--- src/rtl/fetch_sequencer.sv ---
// Fetch-stage PC sequencer: one outstanding request to a handshaked instruction memory,
// a 1-entry skid buffer behind the F/D slot, and execute-stage redirect with in-flight kill.
module fetch_sequencer #(
    parameter int                 WIDTH    = 32,
    parameter logic [WIDTH-1:0]   RESET_PC = '0
) (
    input  logic             i_clk,
    input  logic             i_rst,
    input  logic             i_stall_d,
    input  logic             i_redirect_e,
    input  logic [WIDTH-1:0] i_redirect_pc_e,
    output logic             o_imem_req_valid,
    input  logic             i_imem_req_ready,
    output logic [WIDTH-1:0] o_imem_req_addr,
    input  logic             i_imem_resp_valid,
    input  logic [31:0]      i_imem_resp_data,
    output logic [31:0]      o_instr_f,
    output logic [WIDTH-1:0] o_pc_f,
    output logic [WIDTH-1:0] o_pc_plus4_f,
    output logic             o_instr_valid_f
);

    // state | meaning
    // IDLE  | post-reset bubble; REQ next cycle
    // REQ   | request for r_pc presented to memory
    // WAIT  | one request outstanding, waiting for its response
    // HOLD  | response parked in skid buffer until the F/D slot frees up
    typedef enum logic [1:0] {IDLE, REQ, WAIT, HOLD} state_t;

    localparam logic [WIDTH-1:0] PC_STEP = WIDTH'(4);

    state_t           r_state, w_state;
    logic [WIDTH-1:0] r_pc, w_pc;
    logic [WIDTH-1:0] r_pc_inflight, w_pc_inflight;
    logic             r_kill, w_kill;
    logic             r_skid_valid, w_skid_valid;
    logic [31:0]      r_skid_instr, w_skid_instr;
    logic [WIDTH-1:0] r_skid_pc, w_skid_pc;
    logic             r_slot_valid, w_slot_valid;
    logic [31:0]      r_slot_instr, w_slot_instr;
    logic [WIDTH-1:0] r_slot_pc, w_slot_pc;

    logic             w_req_fire;
    logic             w_slot_free;

    assign w_req_fire  = (r_state == REQ) && i_imem_req_ready;
    assign w_slot_free = !r_slot_valid || !i_stall_d;

    always_comb begin
        w_state          = r_state;
        w_pc             = r_pc;
        w_pc_inflight    = r_pc_inflight;
        w_kill           = r_kill;
        w_skid_valid     = r_skid_valid;
        w_skid_instr     = r_skid_instr;
        w_skid_pc        = r_skid_pc;
        // a consumed slot empties unless something is loaded below
        w_slot_valid     = r_slot_valid && i_stall_d;
        w_slot_instr     = r_slot_instr;
        w_slot_pc        = r_slot_pc;
        o_imem_req_valid = 1'b0;

        case (r_state)
            IDLE: w_state = REQ;
            REQ: begin
                o_imem_req_valid = 1'b1;
                if (w_req_fire) begin
                    w_pc_inflight = r_pc;
                    w_pc          = r_pc + PC_STEP;
                    w_state       = WAIT;
                end
            end
            WAIT: begin
                if (i_imem_resp_valid) begin
                    if (r_kill) begin
                        w_kill  = 1'b0;
                        w_state = REQ;
                    end else if (w_slot_free) begin
                        w_slot_valid = 1'b1;
                        w_slot_instr = i_imem_resp_data;
                        w_slot_pc    = r_pc_inflight;
                        w_state      = REQ;
                    end else begin
                        w_skid_valid = 1'b1;
                        w_skid_instr = i_imem_resp_data;
                        w_skid_pc    = r_pc_inflight;
                        w_state      = HOLD;
                    end
                end
            end
            HOLD: begin
                if (w_slot_free) begin
                    w_slot_valid = 1'b1;
                    w_slot_instr = r_skid_instr;
                    w_slot_pc    = r_skid_pc;
                    w_skid_valid = 1'b0;
                    w_state      = REQ;
                end
            end
            default: w_state = IDLE;
        endcase

        // redirect overrides everything above, including a same-cycle response
        if (i_redirect_e) begin
            w_pc         = {i_redirect_pc_e[WIDTH-1:2], 2'b00};
            w_slot_valid = 1'b0;
            w_skid_valid = 1'b0;
            case (r_state)
                REQ: begin
                    if (w_req_fire) begin
                        w_kill  = 1'b1;
                        w_state = WAIT;
                    end else begin
                        w_state = REQ;
                    end
                end
                WAIT: begin
                    if (i_imem_resp_valid) begin
                        w_kill  = 1'b0;
                        w_state = REQ;
                    end else begin
                        w_kill  = 1'b1;
                        w_state = WAIT;
                    end
                end
                default: w_state = REQ;
            endcase
        end
    end

    always_ff @(posedge i_clk or posedge i_rst) begin
        if (i_rst) begin
            r_state       <= IDLE;
            r_pc          <= RESET_PC;
            r_pc_inflight <= '0;
            r_kill        <= 1'b0;
            r_skid_valid  <= 1'b0;
            r_skid_instr  <= '0;
            r_skid_pc     <= '0;
            r_slot_valid  <= 1'b0;
            r_slot_instr  <= '0;
            r_slot_pc     <= '0;
        end else begin
            r_state       <= w_state;
            r_pc          <= w_pc;
            r_pc_inflight <= w_pc_inflight;
            r_kill        <= w_kill;
            r_skid_valid  <= w_skid_valid;
            r_skid_instr  <= w_skid_instr;
            r_skid_pc     <= w_skid_pc;
            r_slot_valid  <= w_slot_valid;
            r_slot_instr  <= w_slot_instr;
            r_slot_pc     <= w_slot_pc;
        end
    end

    assign o_imem_req_addr = r_pc;
    assign o_instr_f       = r_slot_instr;
    assign o_pc_f          = r_slot_pc;
    assign o_pc_plus4_f    = r_slot_pc + PC_STEP;
    assign o_instr_valid_f = r_slot_valid;

endmodule

--- config.mk ---
export PLATFORM = ihp-sg13g2
export DESIGN_NAME = fetch_sequencer
export DESIGN_NICKNAME = d
export VERILOG_FILES = /design/src/rtl/fetch_sequencer.sv
export SDC_FILE = /design/constraint.sdc
export NUM_CORES = 1
export LEC_CHECK = 0
export BUFFER_PORTS_ARGS = -buffer_cell sg13g2_buf_2
export CORE_UTILIZATION = 40
export CTS_BUF_LIST = sg13g2_buf_4
export DETAILED_ROUTE_END_ITERATION = 10
export GPL_TIMING_DRIVEN = 0
export PLACE_DENSITY = 0.68
export SLEW_MARGIN = 30
export SYNTH_ARGS = -nofsm -noshare
export SYNTH_HDL_FRONTEND = slang
export SYNTH_SLANG_ARGS = --single-unit
--- constraint.sdc ---
create_clock -name i_clk -period 5.7 [get_ports i_clk]
set_input_delay 0.285 -clock i_clk [delete_from_list [all_inputs] [get_ports i_clk]]
set_output_delay 0.285 -clock i_clk [all_outputs]
set_load 0.005 [all_outputs]
--- ihp-sg13g2_excerpts/config.mk ---
# From ihp-sg13g2/config.mk (excerpt)
# A value set with ?= is a default, which the design's own settings replace.
export DONT_USE_CELLS += \
sg13g2_lgcp_1 \
sg13g2_sighold \
sg13g2_slgcp_1 \
sg13g2_dfrbp_2
export IO_PLACER_V ?= Metal2
export IO_PLACER_H ?= Metal3
export CORE_MARGIN ?= 17.5
export PLACE_DENSITY ?= 0.65
export MIN_ROUTING_LAYER    ?= Metal2
export MAX_ROUTING_LAYER    ?= Metal5
--- ihp-sg13g2_excerpts/tech.lef ---
# From ihp-sg13g2/lef/sg13g2_tech.lef (excerpt)
LAYER Metal1
  TYPE ROUTING ;
  DIRECTION HORIZONTAL ;
  PITCH 0.42 ;
  WIDTH 0.16 ;
END Metal1
LAYER Metal2
  TYPE ROUTING ;
  DIRECTION VERTICAL ;
  PITCH 0.48 ;
  WIDTH 0.20 ;
END Metal2
LAYER Metal3
  TYPE ROUTING ;
  DIRECTION HORIZONTAL ;
  PITCH 0.42 ;
  WIDTH 0.20 ;
END Metal3
LAYER Metal4
  TYPE ROUTING ;
  DIRECTION VERTICAL ;
  PITCH 0.48 ;
  WIDTH 0.20 ;
END Metal4
LAYER Metal5
  TYPE ROUTING ;
  DIRECTION HORIZONTAL ;
  PITCH 0.42 ;
  WIDTH 0.20 ;
END Metal5
# From ihp-sg13g2/lef/sg13g2_stdcell.lef (excerpt)
SITE CoreSite
  CLASS CORE ;
  SIZE 0.48 BY 3.78 ;
END CoreSite
--- ihp-sg13g2_excerpts/setRC.tcl ---
# From ihp-sg13g2/setRC.tcl (excerpt)
# kohm/um and pF/um, for estimates until the routed wires are extracted.
set_layer_rc -layer Metal2 -resistance 2.53519E-03 -capacitance 1.69121E-04
set_layer_rc -layer Metal3 -resistance 1.54329E-03 -capacitance 1.82832E-04
set_layer_rc -layer Metal4 -resistance 6.31424E-04 -capacitance 1.66454E-04
set_layer_rc -layer Metal5 -resistance 6.84051E-04 -capacitance 8.57431E-05
set_wire_rc -signal -resistance 2.07259E-03 -capacitance 1.73072E-04
set_wire_rc -clock -resistance 2.48603E-03 -capacitance 1.44812E-04
--- ihp-sg13g2_excerpts/cells.lib ---
/* Parts of the Liberty data used for synthesis and timing (excerpt, values as in the source).
   Cells: for some kinds of gate, the type with the most instances after synthesis of run 1. It also
   covers part of the worst setup path after synthesis of run 1. Some of that path's arcs have their
   delay table, with only the index points near the path's slews and loads. Other cells, attributes
   and tables are omitted. */
/* ihp-sg13g2/lib/sg13g2_stdcell_typ_1p20V_25C.lib */
library (sg13g2_stdcell_typ_1p20V_25C) {
  delay_model : table_lookup;
  capacitive_load_unit (1,pf);
  leakage_power_unit : "1pW";
  time_unit : "1ns";
  voltage_unit : "1V";
  nom_temperature : 25;
  nom_voltage : 1.2;
  operating_conditions (sg13g2_stdcell_typ_1p20V_25C) {
    process : 1;
    temperature : 25;
    voltage : 1.2;
  }
  lu_table_template (TIMING_DELAY_7x7ds1) {
    variable_1 : input_net_transition;
    variable_2 : total_output_net_capacitance;
  }
  cell (sg13g2_and4_2) {
    area : 16.3296;
    pin (X) {
      direction : "output";
      function : "(A*B*C*D)";
      timing () {
        related_pin : "B";
        timing_sense : positive_unate;
        timing_type : combinational;
        cell_rise (TIMING_DELAY_7x7ds1) {
          index_1 ("0.0186, 0.0966");
          index_2 ("0.001, 0.0468");
          values ( \
            "0.155848, 0.25536", \
            "0.186775, 0.286222" \
          );
        }
      }
    }
    pin (A) {
      direction : "input";
      capacitance : 0.00237367;
    }
    pin (B) {
      direction : "input";
      capacitance : 0.00249258;
    }
    pin (C) {
      direction : "input";
      capacitance : 0.00249039;
    }
    pin (D) {
      direction : "input";
      capacitance : 0.0024971;
    }
  }
  cell (sg13g2_buf_8) {
    area : 23.5872;
    pin (X) {
      direction : "output";
      function : "A";
      timing () {
        related_pin : "A";
        timing_sense : positive_unate;
        timing_type : combinational;
        cell_rise (TIMING_DELAY_7x7ds1) {
          index_1 ("0.0186, 0.0966");
          index_2 ("0.001, 0.1872, 0.312");
          values ( \
            "0.0558704, 0.128711, 0.172578", \
            "0.0936785, 0.167695, 0.211413" \
          );
        }
      }
    }
    pin (A) {
      direction : "input";
      capacitance : 0.00856578;
    }
  }
  cell (sg13g2_dfrbpq_1) {
    area : 48.9888;
    cell_leakage_power : 510.516;
    pin (Q) {
      direction : "output";
      function : "IQ";
      timing () {
        related_pin : "CLK";
        timing_sense : non_unate;
        timing_type : rising_edge;
        cell_rise (TIMING_DELAY_7x7ds1) {
          index_1 ("0.0186, 0.0966");
          index_2 ("0.001, 0.0234");
          values ( \
            "0.156312, 0.221556", \
            "0.193883, 0.259702" \
          );
        }
      }
    }
    pin (CLK) {
      direction : "input";
      capacitance : 0.00276968;
    }
    pin (D) {
      direction : "input";
      capacitance : 0.00141962;
    }
    pin (RESET_B) {
      direction : "input";
      capacitance : 0.00508666;
    }
    ff (IQ,IQN) {
      clear : "RESET_B'";
      clocked_on : "CLK";
      next_state : "D";
    }
  }
  cell (sg13g2_mux2_1) {
    area : 18.144;
    cell_leakage_power : 246.339;
    pin (X) {
      direction : "output";
      function : "(!S*A0)+(S*A1)";
    }
    pin (A0) {
      direction : "input";
      capacitance : 0.00278055;
    }
    pin (A1) {
      direction : "input";
      capacitance : 0.00288461;
    }
    pin (S) {
      direction : "input";
      capacitance : 0.00505031;
    }
  }
  cell (sg13g2_nand2_1) {
    area : 7.2576;
    cell_leakage_power : 81.2456;
    pin (Y) {
      direction : "output";
      function : "!(A*B)";
    }
    pin (A) {
      direction : "input";
      capacitance : 0.00288593;
    }
    pin (B) {
      direction : "input";
      capacitance : 0.00297812;
    }
  }
  cell (sg13g2_nand3_1) {
    area : 9.072;
    pin (Y) {
      direction : "output";
      function : "!(A*B*C)";
      timing () {
        related_pin : "C";
        timing_sense : negative_unate;
        timing_type : combinational;
        cell_fall (TIMING_DELAY_7x7ds1) {
          index_1 ("0.0186, 0.0966");
          index_2 ("0.001, 0.0234, 0.039");
          values ( \
            "0.0571511, 0.192513, 0.285443", \
            "0.0828929, 0.223763, 0.317191" \
          );
        }
      }
    }
    pin (A) {
      direction : "input";
      capacitance : 0.00287977;
    }
    pin (B) {
      direction : "input";
      capacitance : 0.00300949;
    }
    pin (C) {
      direction : "input";
      capacitance : 0.00297917;
    }
  }
  cell (sg13g2_nor4_2) {
    area : 21.7728;
    pin (Y) {
      direction : "output";
      function : "!(A+B+C+D)";
      timing () {
        related_pin : "B";
        timing_sense : negative_unate;
        timing_type : combinational;
        cell_rise (TIMING_DELAY_7x7ds1) {
          index_1 ("0.0186, 0.0966, 0.174, 0.3294");
          index_2 ("0.001, 0.0468");
          values ( \
            "0.106402, 0.381209", \
            "0.131772, 0.407908", \
            "0.148284, 0.429142", \
            "0.171035, 0.469407" \
          );
        }
      }
    }
    pin (A) {
      direction : "input";
      capacitance : 0.00575888;
    }
    pin (B) {
      direction : "input";
      capacitance : 0.00571716;
    }
    pin (C) {
      direction : "input";
      capacitance : 0.00567206;
    }
    pin (D) {
      direction : "input";
      capacitance : 0.00553397;
    }
  }
  cell (sg13g2_o21ai_1) {
    area : 9.072;
    cell_leakage_power : 126.64;
    pin (Y) {
      direction : "output";
      function : "!((A1+A2)*B1)";
    }
    pin (A1) {
      direction : "input";
      capacitance : 0.00337155;
    }
    pin (A2) {
      direction : "input";
      capacitance : 0.0033406;
    }
    pin (B1) {
      direction : "input";
      capacitance : 0.00320963;
    }
  }
}
* Cells and area after synthesis of run 1, for the excerpt's cell types
** Cells by type
- dfrbpq_1 :: number 188, total area 9209.9 um2
- nand2_1 :: number 115, total area 834.6 um2
- mux2_1 :: number 92, total area 1669.2 um2
- o21ai_1 :: number 92, total area 834.6 um2
- nand3_1 :: number 25, total area 226.8 um2
- buf_8 :: number 3, total area 70.8 um2
- nor4_2 :: number 3, total area 65.3 um2
- and4_2 :: number 1, total area 16.3 um2
- other types (23) :: number 318, total area 3166.1 um2
- total :: number 837, total area 16093.7 um2

* Slew, load and delay along the worst setup path after synthesis of run 1
Ideal clock, no wire load.
** Start of the path
- Kind :: reg-to-output
- Launch clock arrival :: 0.0000 ns
** Arcs
- dfrbpq_1 :: timing arc CLK to Q, edges rise to rise, input transition 0.0000 ns, load 0.0137 pF, cell delay 0.1843 ns
- buf_8 :: timing arc A to X, edges rise to rise, input transition 0.0659 ns, load 0.0200 pF, cell delay 0.0863 ns
- and4_2 :: timing arc B to X, edges rise to rise, input transition 0.0257 ns, load 0.0093 pF, cell delay 0.1767 ns
- nand3_1 :: timing arc C to Y, edges rise to fall, input transition 0.0543 ns, load 0.0166 pF, cell delay 0.1651 ns
- nor4_2 :: timing arc B to Y, edges fall to rise, input transition 0.1618 ns, load 0.0206 pF, cell delay 0.2654 ns
- nand4_1 :: timing arc D to Y, edges rise to fall, input transition 0.2401 ns, load 0.0051 pF, cell delay 0.1726 ns
- xnor2_1 :: timing arc B to Y, edges fall to fall, input transition 0.1062 ns, load 0.0050 pF, cell delay 0.1233 ns
** End of the path
- Arrival time :: 1.1738 ns
- Data required time :: 5.4150 ns
- Slack :: 4.2412 ns

==> insert_results.sql, run 1 <==
INSERT INTO impl_metrics (metric_group, metric, value, unit) VALUES
('run_status', 'run_status', 'finished, violations left', ''),
('run_status', 'violated_checks', 'fanout limit', ''),
('logic_synthesis', 'ys.flop_type', 'dfrbpq_1', ''),
('pwr', 'cell_area_power_density', '211', 'nW/um^2'),
('floorplanning', 'core', '39300', 'sq um'),
('logic_synthesis', 'synth.avg_cell_area', '19.2', 'sq um'),
('grt', 'grt_max_degree', '17', ''),
('sta', 'setup-tns-final', '0', 'ns'),
('pwr', 'vdd.ir_drop.worst', '3.68', 'mV'),
('setup_path', 'crit_required', '5.41', 'ns'),
('logic_synthesis', 'synth-seq-area-share', '0.572', ''),
('placed_design', 'place.detailed.instances', '1110', ''),
('setup_path', 'critical_path.max_fanout', '6', ''),
('sta', 'setup-violations-final', '0', ''),
('clock_network', 'worst_skew_pair_later_pin_latency', '0.39', 'ns'),
('logic_synthesis', 'simple_logic_cell_fraction_of_the_synthesized_area', '0.143', ''),
('clock_network', 'post_cts.resized_instances', '0', ''),
('sta', 'final_count_of_pins_violating_max_slew', '0', ''),
('logic_synthesis', 'ys_types', '31', ''),
('sta', 'grt_setup_unrepaired', 'no', ''),
('grt', 'grt_overflow_total', '0', ''),
('floorplanning', 'die-height', '236', 'um'),
('setup_path', 'regToRegSetupSlack', '3.85', 'ns'),
('pwr', 'p_leak', '1.37', 'uW'),
('clock_network', 'numCtsBuffers', '49', ''),
('clock_network', 'htree_num_levels', '5', ''),
('sta', 'post_route_clock_skew', '0.0139', 'ns'),
('sta', 'tightestPinTransition', '0.371', 'ns'),
('detailed_routing', 'remaining_drc_errors', '0', ''),
('final_layout', 'layout.nets', '1235', ''),
('floorplanning', 'chipWidth', '236', 'um'),
('sta', 'final.period_utilization', '0.398', ''),
('flow_run', 'maxCapViolCount', '0', ''),
('detailed_routing', 'first_iter_violations', '296', ''),
('logic_synthesis', 'synth_area', '16100', 'sq um'),
('placed_design', 'place.detailed.hpwl', '27.6', 'mm'),
('logic_synthesis', 'synth-xor-area-share', '0.0514', ''),
('detailed_routing', 'route.final.wire_length', '34.8', 'mm'),
('logic_synthesis', 'synth.area.mux_share', '0.104', ''),
('final_layout', 'final_area', '19200', 'sq um'),
('clock_network', 'tritoncts_num_sinks', '188', ''),
('grt', 'grtUsageTotal', '0.0828', ''),
('clock_network', 'cts_root_buf', 'buf_4', ''),
('logic_synthesis', 'synth_comb_area_leader', 'simple AND/OR/NAND/NOR gates', ''),
('placed_design', 'routabilityCongestion', '0.525', ''),
('grt', 'vias_in_the_first_global_route', '7544', ''),
('clock_network', 'ctsLongestPathBuffers', '3', ''),
('detailed_routing', 'via_count', '6874', ''),
('logic_synthesis', 'postSynthRegisterBits', '188', ''),
('floorplanning', 'pin_count', '200', ''),
('sta', 'fmax', '441', 'MHz'),
('floorplanning', 'rows', '52', ''),
('final_layout', 'antenna-diode-count', '0', ''),
('logic_synthesis', 'compound_cell_area_share_of_the_yosys_netlist', '0.0926', ''),
('grt', 'first_pass_grt_wire_length', '52.9', 'mm'),
('setup_path', 'path_class', 'reg2out', ''),
('detailed_routing', 'detail-route-antenna-nets', '0', ''),
('setup_path', 'timing.critical_path.to_type', 'output pin', ''),
('placed_design', 'port_buffers', '190', ''),
('detailed_routing', 'drtPass1Iterations', '6', ''),
('final_layout', 'area_delta_synth_final', '19.4', '%'),
('detailed_routing', 'routedWlPerCell', '29.8', 'um'),
('floorplanning', 'design.die.area', '55500', 'sq um'),
('detailed_routing', 'post_drt_via_cell_ratio', '5.89', ''),
('setup_path', 'critical_path.startpoint_type', 'flop', ''),
('sta', 'final.min_clock_period', '2.27', 'ns'),
('sta', 'timing.max_slew.rel_slack', '0.852', ''),
('placed_design', 'post_dp_cell_area', '18400', 'sq um'),
('setup_path', 'critPathArrivalTime', '1.98', 'ns'),
('final_layout', 'drive_gt1_frac', '0.216', ''),
('sta', 'hold_violations', '0', ''),
('floorplanning', 'start_util', '0.409', ''),
('logic_synthesis', 'synthesis.yosys.warnings', '1', ''),
('floorplanning', 'n_tap_cell', '0', ''),
('worst_hold_path', 'hold_class', 'in2reg', ''),
('logic_synthesis', 'postSynthCellCount', '837', ''),
('sta', 'pins_over_their_fanout_limit', '1', ''),
('final_layout', 'final_cells', '1167', ''),
('clock_network', 'path_clk_slew', '0.05', 'ns'),
('clock_network', 'tritoncts', 'done', ''),
('grt', 'grt_antenna_before_repair', '0', '');
==> report_power, final <==
part / switching [uW] / total [uW] / internal (uW)
clock network: 314 / 632 / 317
registers: 198 / 2480 / 2280
logic: 477 / 935 / 458
total: 989 / 4050 / 3060
==> what timing repair did <==
item                      4_1_cts  5_1_grt
hold endpoints to repair        0        4
setup buffers                   0        0
hold buffers                    0        4
==> synth_stat cells (2+ instances only) <==
cell type	count	share of area
nor4_2	3	0.0041
a22oi_1	2	0.0013
dfrbpq_1	188	0.57
nor4_1	2	0.0014
buf_8	3	0.0044
nand4_1	20	0.014
xor2_1	29	0.026
or4_1	2	0.0018
a21oi_1	67	0.038
nor2b_1	2	0.0011
nand2_1	115	0.052
nand3b_1	3	0.0024
nand2b_1	4	0.0023
and3_1	3	0.0024
and4_1	4	0.0036
and2_1	66	0.037
a21o_1	2	0.0016
xnor2_1	28	0.025
buf_1	61	0.028
nor2_1	9	0.0041
nand3_1	25	0.014
buf_2	4	0.0023
o21ai_1	92	0.052
mux2_1	92	0.10
inv_1	5	0.0017
==> registers in the layout, indices dropped and copies added (netlist names) <==
register	count
o_instr_f	32
r_skid_instr	32
o_imem_req_addr	30
o_pc_f	30
r_pc_inflight	30
r_skid_pc	30
r_state	2
o_instr_valid_f	1
r_kill	1
==> cell families after synthesis <==
group / count (synthesis)
and+or+nand+nor: 262
xor gates and xnor gates: 57
muxes: 92
DFF: 188
other: 1
buffers and inverters: 74
AOI/OAI and AO/OA: 163
==> final timing paths <==
check / startpoint / to / cells after the start
setup / recovery: o_pc_f[2] / o_pc_plus4_f[25] / 7
hold / removal: i_redirect_pc_e[16] / o_imem_req_addr[16] / 3
setup reg to reg: r_state[1] / o_imem_req_addr[21] / 11
hold reg to reg: o_instr_f[17] / o_instr_f[17] / 2
max in group asynchronous: i_rst / r_pc_inflight[31] / 7
min in group asynchronous: i_rst / r_skid_pc[24] / 4
==> routing by layer <==
metal   global-route usage  wire length (um)  vias up  share of wire
Metal5                   0                 0        -              0
Metal4             0.00110               370        0          0.011
Metal3               0.144             16800       59           0.48
Metal2               0.190             17600     3148           0.51
Metal1                   -                 -     3667              -
==> stage by stage <==
step	power, uW	setup slack, ns	util	hold WS, ns
final	4050	3.43	0.488	0.0522
after floorplan	2970	2.02	-	0.270
after global placement	3410	0.708	0.454	0.272
after detailed placement	3450	3.75	0.468	0.275
after CTS	4080	3.40	0.487	0.0255
after global routing	4260	3.23	0.488	0.00492
==> placed cells by master, fill, tap and decap left out, drive strengths merged, types with 3 or more instances in the layout <==
cell type,instances
a21oi,67
and2,66
and3,3
and4,5
buf,386
dfrbpq,188
dlygate4sd3,4
inv,9
mux2,92
nand2,115
nand2b,4
nand3,25
nand3b,3
nand4,20
nor2,9
nor4,5
o21ai,92
tielo,6
xnor2,28
xor2,29
==> area by class of cell <==
type | count | area (sq um)
tie | 6 | 43.5
sequential | 188 | 9210
clock inverter | 4 | 21.8
inverter | 5 | 27.2
fill | 2253 | 20100
clock buffer | 49 | 711
buffer | 69 | 564
multi-input combinational | 574 | 6290
timing repair buffer | 272 | 2360
==> critical path, cell delays in order, from the launching register on <==
cell,delay (ns)
dfrbpq_1,0.22
buf_8,0.10
and4_2,0.17
nand3_1,0.29
nor4_2,0.40
nand4_1,0.20
xnor2_1,0.12
buf_2,0.08
Power figures use the tool's default switching activity.
==> run 2, diff against run 1 <==
Settings changed: PLACE_DENSITY 0.68 to 0.71.
Clock period 5.7 ns to 1.8 ns, I/O delays scaled along.
==> run 2 against run 1 <==
Global-route usage rose by 0.31 points. Clock skew fell by 0.0011 ns. Die area did not move. The flow still finishes with violations (fanout limit).
==> insert_results.sql, run 2 (synthesized netlist as in run 1, its figures left out) <==
INSERT INTO impl_metrics (metric_group, metric, value, unit) VALUES
('detailed_routing', 'detail-route-antenna-nets', '0', ''),
('run_status', 'run_status', 'finished, violations left', ''),
('floorplanning', 'pin_count', '200', ''),
('detailed_routing', 'drtPass1Iterations', '4', ''),
('pwr', 'share_clk_of_total_power', '0.156', ''),
('detailed_routing', 'wl_metal2', '19.3', 'mm'),
('grt', 'grtUsageTotal', '0.0859', ''),
('final_layout', 'layout_commonest_cell', 'buf_2', ''),
('floorplanning', 'rows', '52', ''),
('flow_run', 'maxCapViolCount', '0', ''),
('sta', 'pins_over_their_fanout_limit', '1', ''),
('detailed_routing', 'via_count', '7304', ''),
('sta', 'setup-violations-final', '0', ''),
('setup_path', 'r2r-start', 'r_state[1]', ''),
('final_layout', 'multi_input_area', '6310', 'sq um'),
('placed_design', 'post_dp_cell_area', '18400', 'sq um'),
('detailed_routing', 'routedWlPerCell', '29.1', 'um'),
('setup_path', 'regToRegSetupSlack', '0.16', 'ns'),
('detailed_routing', 'wl_metal3', '16.5', 'mm'),
('setup_path', 'timing.critical_path.to_type', 'output pin', ''),
('floorplanning', 'design.die.area', '55500', 'sq um'),
('clock_network', 'worst_skew_pair_later_pin_latency', '0.40', 'ns'),
('clock_network', 'ctsLongestPathBuffers', '3', ''),
('worst_hold_path', 'hold_class', 'in2async', ''),
('pwr', 'fin_total_pwr', '13000', 'uW'),
('floorplanning', 'chipWidth', '236', 'um'),
('final_layout', 'area_delta_synth_final', '27.2', '%'),
('final_layout', 'drive_gt1_frac', '0.226', ''),
('detailed_routing', 'first_iter_violations', '425', ''),
('pwr', 'seqPwrFrac', '0.608', ''),
('placed_design', 'place.detailed.instances', '1109', ''),
('pwr', 'p_leak', '1.31', 'uW'),
('grt', 'grt_antenna_before_repair', '0', ''),
('final_layout', 'fill_cells', '2174', ''),
('grt', 'vias_in_the_first_global_route', '7649', ''),
('floorplanning', 'die-height', '236', 'um'),
('final_layout', 'area.sequential', '9240', 'sq um'),
('setup_path', 'r2r.worst_path.cells', '11', ''),
('pwr', 'power.internal', '9770', 'uW'),
('setup_path', 'worst_setup_startpoint', 'o_pc_f[2]', ''),
('placed_design', 'place.detailed.hpwl', '27.7', 'mm'),
('detailed_routing', 'remaining_drc_errors', '0', ''),
('setup_path', 'reg2reg_to', 'o_imem_req_addr[21]', ''),
('pwr', 'cell_area_power_density', '635', 'nW/um^2'),
('sta', 'tightestPinTransition', '0.363', 'ns'),
('grt', 'first_pass_grt_wire_length', '55.2', 'mm'),
('grt', 'grt_max_degree', '17', ''),
('floorplanning', 'core', '39300', 'sq um'),
('clock_network', 'htree_num_levels', '5', ''),
('detailed_routing', 'post_drt_via_cell_ratio', '5.84', ''),
('floorplanning', 'n_tap_cell', '0', ''),
('setup_path', 'critPathArrivalTime', '1.66', 'ns'),
('sta', 'final_count_of_pins_violating_max_slew', '0', ''),
('grt', 'grt_overflow_total', '0', ''),
('sta', 'fmax', '570', 'MHz'),
('sta', 'grt_setup_unrepaired', 'yes', ''),
('setup_path', 'critical_path.startpoint_type', 'flop', ''),
('clock_network', 'path_clk_slew', '0.05', 'ns'),
('pwr', 'netSwitchingPower', '3220', 'uW'),
('detailed_routing', 'route.final.wire_length', '36.4', 'mm'),
('sta', 'final.min_clock_period', '1.75', 'ns'),
('setup_path', 'critical_path.max_fanout', '7', ''),
('final_layout', 'final_area', '20500', 'sq um'),
('setup_path', 'path_class', 'reg2out', ''),
('setup_path', 'crit_required', '1.71', 'ns'),
('sta', 'timing.max_slew.rel_slack', '0.855', ''),
('final_layout', 'antenna-diode-count', '0', ''),
('pwr', 'p_comb_frac', '0.236', ''),
('sta', 'hold_violations', '0', ''),
('detailed_routing', 'metal4RoutedLength', '569', 'um'),
('run_status', 'violated_checks', 'fanout limit', ''),
('clock_network', 'tritoncts', 'done', ''),
('sta', 'post_route_clock_skew', '0.0128', 'ns'),
('final_layout', 'layout.nets', '1318', ''),
('clock_network', 'tritoncts_num_sinks', '188', ''),
('placed_design', 'routabilityCongestion', '0.535', ''),
('sta', 'final.period_utilization', '0.974', ''),
('pwr', 'vdd.ir_drop.worst', '19.4', 'mV'),
('clock_network', 'cts_root_buf', 'buf_4', ''),
('clock_network', 'numCtsBuffers', '49', ''),
('final_layout', 'layout_common_cells', 'buf_2, dfrbpq_1, buf_1, nand2_1', ''),
('floorplanning', 'start_util', '0.409', ''),
('placed_design', 'port_buffers', '190', ''),
('final_layout', 'final_cells', '1250', ''),
('pwr', 'p_sw_frac', '0.248', ''),
('setup_path', 'critPathCapture', 'o_pc_plus4_f[31]', '');
run 2: power groups by stage:
stage	registers (uW)	clock network, uW	logic (uW)
floorplan	7740	0	1610
global placement	7920	0	2810
detailed placement	7950	0	3000
CTS	7900	2030	3080
global route	8030	2200	3380
finish	7900	2030	3060
run 2: worst min path at each step:
stage	startpoint	endpoint	slack (ns)	cells past startpoint
2_1_floorplan	i_imem_req_ready	r_state[0]	0.17	1
3_3_place_gp	i_redirect_pc_e[10]	o_imem_req_addr[10]	0.25	3
3_5_place_dp	i_redirect_pc_e[15]	o_imem_req_addr[15]	0.26	3
4_1_cts	i_rst	r_state[0]	0.14	3
5_1_grt	i_rst	r_state[0]	0.12	3
6_report	i_rst	r_state[0]	0.12	3
run 2: metal layers:
metal,global-route usage,vias to the layer above,share of wire
Metal4,0.000784,2,0.016
Metal3,0.140,122,0.45
Metal2,0.209,3344,0.53
Metal1,-,3836,-
Metal5,0,-,0.00014
run 2: layout make-up:
| class | instances | area share |
|---|---|---|
| buffer | 62 | 0.0236 |
| clock buffer | 49 | 0.0348 |
| clock inverter | 4 | 0.00106 |
| inverter | 5 | 0.00160 |
| multi-input combinational | 574 | 0.308 |
| sequential | 188 | 0.451 |
| tie | 6 | 0.00213 |
| timing repair buffer | 362 | 0.177 |
run 2: timing repair:
action | in CTS | in global routing
hold endpoints to repair | 97 | 0
pin swaps | 4 | 10
setup buffers | 9 | 19
resized for setup | 5 | 22
endpoints found under the setup margin | 20 | 109
hold buffers | 67 | 0
run 2: through the flow:
step,TNS (ns),hold WS [ns],util,setup slack (ns)
5_1_grt,-0.491,0.116,0.520,-0.117
4_1_cts,0,0.142,0.516,0.00174
3_3_place_gp,0,0.254,0.454,0.193
2_1_floorplan,0,0.170,-,0.536
3_5_place_dp,0,0.257,0.468,0.0206
6_report,0,0.124,0.520,0.0471
run 2: worst max-delay path, cell delays in order, from the launching register on:
cell      delay, ns
dfrbpq_2       0.23
and4_2         0.21
nand3_1        0.08
buf_4          0.10
nor4_2         0.13
buf_2          0.12
nand4_1        0.16
xnor2_1        0.14
buf_2          0.10
==> run 3, diff against run 2 <==
==> constraint.sdc (replaced) <==
create_clock -name i_clk -period 1.8 [get_ports i_clk]
set_input_delay 0.18 -clock i_clk [delete_from_list [all_inputs] [get_ports i_clk]]
set_output_delay 0.18 -clock i_clk [all_outputs]
set_load 0.005 [all_outputs]
==> run 3 against run 2 <==
The run still ends with fanout limit unresolved. Die area unchanged. Combinational power is 3% higher. Total power up 0.32%. Global-route usage about the same. Largest power group unchanged. Sequential share of layout area is 0.068 points higher. Cell count is essentially flat.
==> insert_results.sql, run 3 (synthesized netlist as in run 1, its figures left out) <==
INSERT INTO impl_metrics (metric_group, metric, value, unit) VALUES
('setup_path', 'crit_required', '1.62', 'ns'),
('placed_design', 'routabilityCongestion', '0.535', ''),
('final_layout', 'fill_cells', '2179', ''),
('final_layout', 'layout_common_cells', 'buf_2, dfrbpq_1, buf_1, nand2_1', ''),
('floorplanning', 'start_util', '0.409', ''),
('placed_design', 'post_dp_cell_area', '18400', 'sq um'),
('sta', 'grt_setup_unrepaired', 'yes', ''),
('sta', 'pins_over_their_fanout_limit', '1', ''),
('clock_network', 'numCtsBuffers', '49', ''),
('final_layout', 'final_cells', '1251', ''),
('flow_run', 'maxCapViolCount', '0', ''),
('detailed_routing', 'route.final.wire_length', '36.5', 'mm'),
('setup_path', 'critical_path.max_fanout', '4', ''),
('floorplanning', 'n_tap_cell', '0', ''),
('clock_network', 'ctsLongestPathBuffers', '3', ''),
('sta', 'final.min_clock_period', '1.79', 'ns'),
('worst_hold_path', 'hold_class', 'in2reg', ''),
('grt', 'grt_antenna_before_repair', '0', ''),
('placed_design', 'place.detailed.instances', '1109', ''),
('sta', 'fmax', '558', 'MHz'),
('floorplanning', 'chipWidth', '236', 'um'),
('setup_path', 'crit_top_cell', 'buf_2', ''),
('sta', 'final.period_utilization', '0.996', ''),
('floorplanning', 'pin_count', '200', ''),
('setup_path', 'cp.buffers_inverters', '3', ''),
('floorplanning', 'die-height', '236', 'um'),
('detailed_routing', 'remaining_drc_errors', '0', ''),
('grt', 'grt_max_degree', '17', ''),
('setup_path', 'critPathArrivalTime', '1.61', 'ns'),
('pwr', 'vdd.ir_drop.worst', '19.4', 'mV'),
('final_layout', 'area_delta_synth_final', '27.1', '%'),
('sta', 'timing.max_slew.rel_slack', '0.861', ''),
('grt', 'vias_in_the_first_global_route', '7708', ''),
('setup_path', 'critical-path-max-stage-delay', '0.21', 'ns'),
('clock_network', 'htree_num_levels', '5', ''),
('setup_path', 'critical_path.startpoint_type', 'flop', ''),
('final_layout', 'drive_gt1_frac', '0.228', ''),
('clock_network', 'tritoncts_num_sinks', '188', ''),
('final_layout', 'layout_commonest_cell', 'buf_2', ''),
('grt', 'first_pass_grt_wire_length', '55.5', 'mm'),
('run_status', 'run_status', 'finished, violations left', ''),
('setup_path', 'cpLargestDelayFamily', 'simple AND/OR/NAND/NOR gates', ''),
('detailed_routing', 'via_count', '7389', ''),
('sta', 'post_route_clock_skew', '0.0124', 'ns'),
('clock_network', 'path_clk_slew', '0.05', 'ns'),
('pwr', 'cell_area_power_density', '637', 'nW/um^2'),
('grt', 'grtUsageTotal', '0.0863', ''),
('clock_network', 'worst_skew_pair_later_pin_latency', '0.40', 'ns'),
('setup_path', 'crit_path_top_delay_cell', 'dfrbpq_2', ''),
('pwr', 'p_leak', '1.31', 'uW'),
('clock_network', 'cts_root_buf', 'buf_4', ''),
('detailed_routing', 'routedWlPerCell', '29.2', 'um'),
('detailed_routing', 'post_drt_via_cell_ratio', '5.91', ''),
('setup_path', 'worstPathCellList', 'and4_1 > nand3_1 > buf_4 > nor4_2 > buf_2 > nand4_1 > xnor2_1 > buf_2', ''),
('setup_path', 'timing.critical_path.to_type', 'output pin', ''),
('sta', 'setup-violations-final', '0', ''),
('placed_design', 'place.detailed.hpwl', '27.7', 'mm'),
('clock_network', 'tritoncts', 'done', ''),
('final_layout', 'antenna-diode-count', '0', ''),
('floorplanning', 'rows', '52', ''),
('detailed_routing', 'drtPass1Iterations', '4', ''),
('sta', 'hold_violations', '0', ''),
('run_status', 'violated_checks', 'fanout limit', ''),
('sta', 'tightestPinTransition', '0.347', 'ns'),
('grt', 'grt_overflow_total', '0', ''),
('placed_design', 'port_buffers', '190', ''),
('sta', 'final_count_of_pins_violating_max_slew', '0', ''),
('floorplanning', 'design.die.area', '55500', 'sq um'),
('setup_path', 'path_class', 'reg2out', ''),
('final_layout', 'final_core_util', '0.520', ''),
('detailed_routing', 'detail-route-antenna-nets', '0', ''),
('final_layout', 'layout.nets', '1319', ''),
('final_layout', 'final_area', '20500', 'sq um'),
('floorplanning', 'core', '39300', 'sq um'),
('detailed_routing', 'first_iter_violations', '420', '');
[run 3: changes by cell type in the layout (fill, tap and decap cells not counted), sizes merged]
cell         before  now
buf             406  409
dlygate4sd3      67   65
[run 3: metrics by stage]
stage / TNS [ns] / total power (uW) / setup WS (ns) / hold WS [ns]
finish: 0 / 13000 / 0.00664 / 0.0403
global placement: 0 / 10700 / 0.103 / 0.271
detailed placement: -0.444 / 10900 / -0.0398 / 0.276
floorplan: 0 / 9350 / 0.446 / 0.260
CTS: -0.000913 / 13000 / -0.000913 / 0.00304
global route: -0.908 / 13600 / -0.157 / 0.0284
[run 3: power by group]
group | switching (uW) | total, uW | internal [uW]
Combinational | 1620 | 3160 | 1540
Sequential | 592 | 7850 | 7260
Clock | 1020 | 2020 | 1000
Total | 3230 | 13000 | 9800
[run 3: worst reg2reg max path: stages (launching register included)]
cell,delay (ns)
dfrbpq_1,0.19
nand3b_1,0.10
buf_2,0.09
buf_1,0.14
nor4_2,0.16
buf_2,0.12
buf_2,0.12
buf_4,0.12
buf_2,0.13
nand3_1,0.12
xor2_1,0.13
o21ai_1,0.09
[run 3: metal layers]
layer	vias up	wire length (um)	GRT usage
Metal4	12	775	0.000627
Metal2	3394	19100	0.210
Metal5	-	32	0
Metal3	149	16500	0.141
Metal1	3834	-	-
[run 3: final timing paths]
check                             start             endpoint  slack (ns)  depth (start not counted)
hold / removal                i_stall_d      o_instr_valid_f        0.04                          3
setup reg to reg             r_state[1]  o_imem_req_addr[21]        0.16                         11
hold reg to reg            o_instr_f[9]         o_instr_f[9]        0.29                          2
setup / recovery             o_pc_f[14]     o_pc_plus4_f[31]       0.007                          8
max in group asynchronous         i_rst     r_pc_inflight[9]        0.75                          6
min in group asynchronous         i_rst           r_state[0]        0.21                          3
[run 3: final cells by class]
type / count / area, sq um / share of cell area
Timing Repair Buffer: 364 / 3610 / 0.176
Tie cell: 6 / 43.5 / 0.00213
Multi-Input combinational cell: 574 / 6310 / 0.309
Inverter: 5 / 32.7 / 0.00160
Buffer: 61 / 475 / 0.0232
Clock buffer: 49 / 711 / 0.0348
Clock inverter: 4 / 21.8 / 0.00106
Sequential cell: 188 / 9240 / 0.452
[run 3: repair_timing]
| item | in CTS | in global routing |
|---|---|---|
| setup buffers | 25 | 7 |
| hold buffers | 64 | 1 |
| setup endpoints to repair | 22 | 109 |
| resized for setup | 17 | 13 |
| hold endpoints to repair | 87 | 1 |
| pin swaps | 12 | 6 |
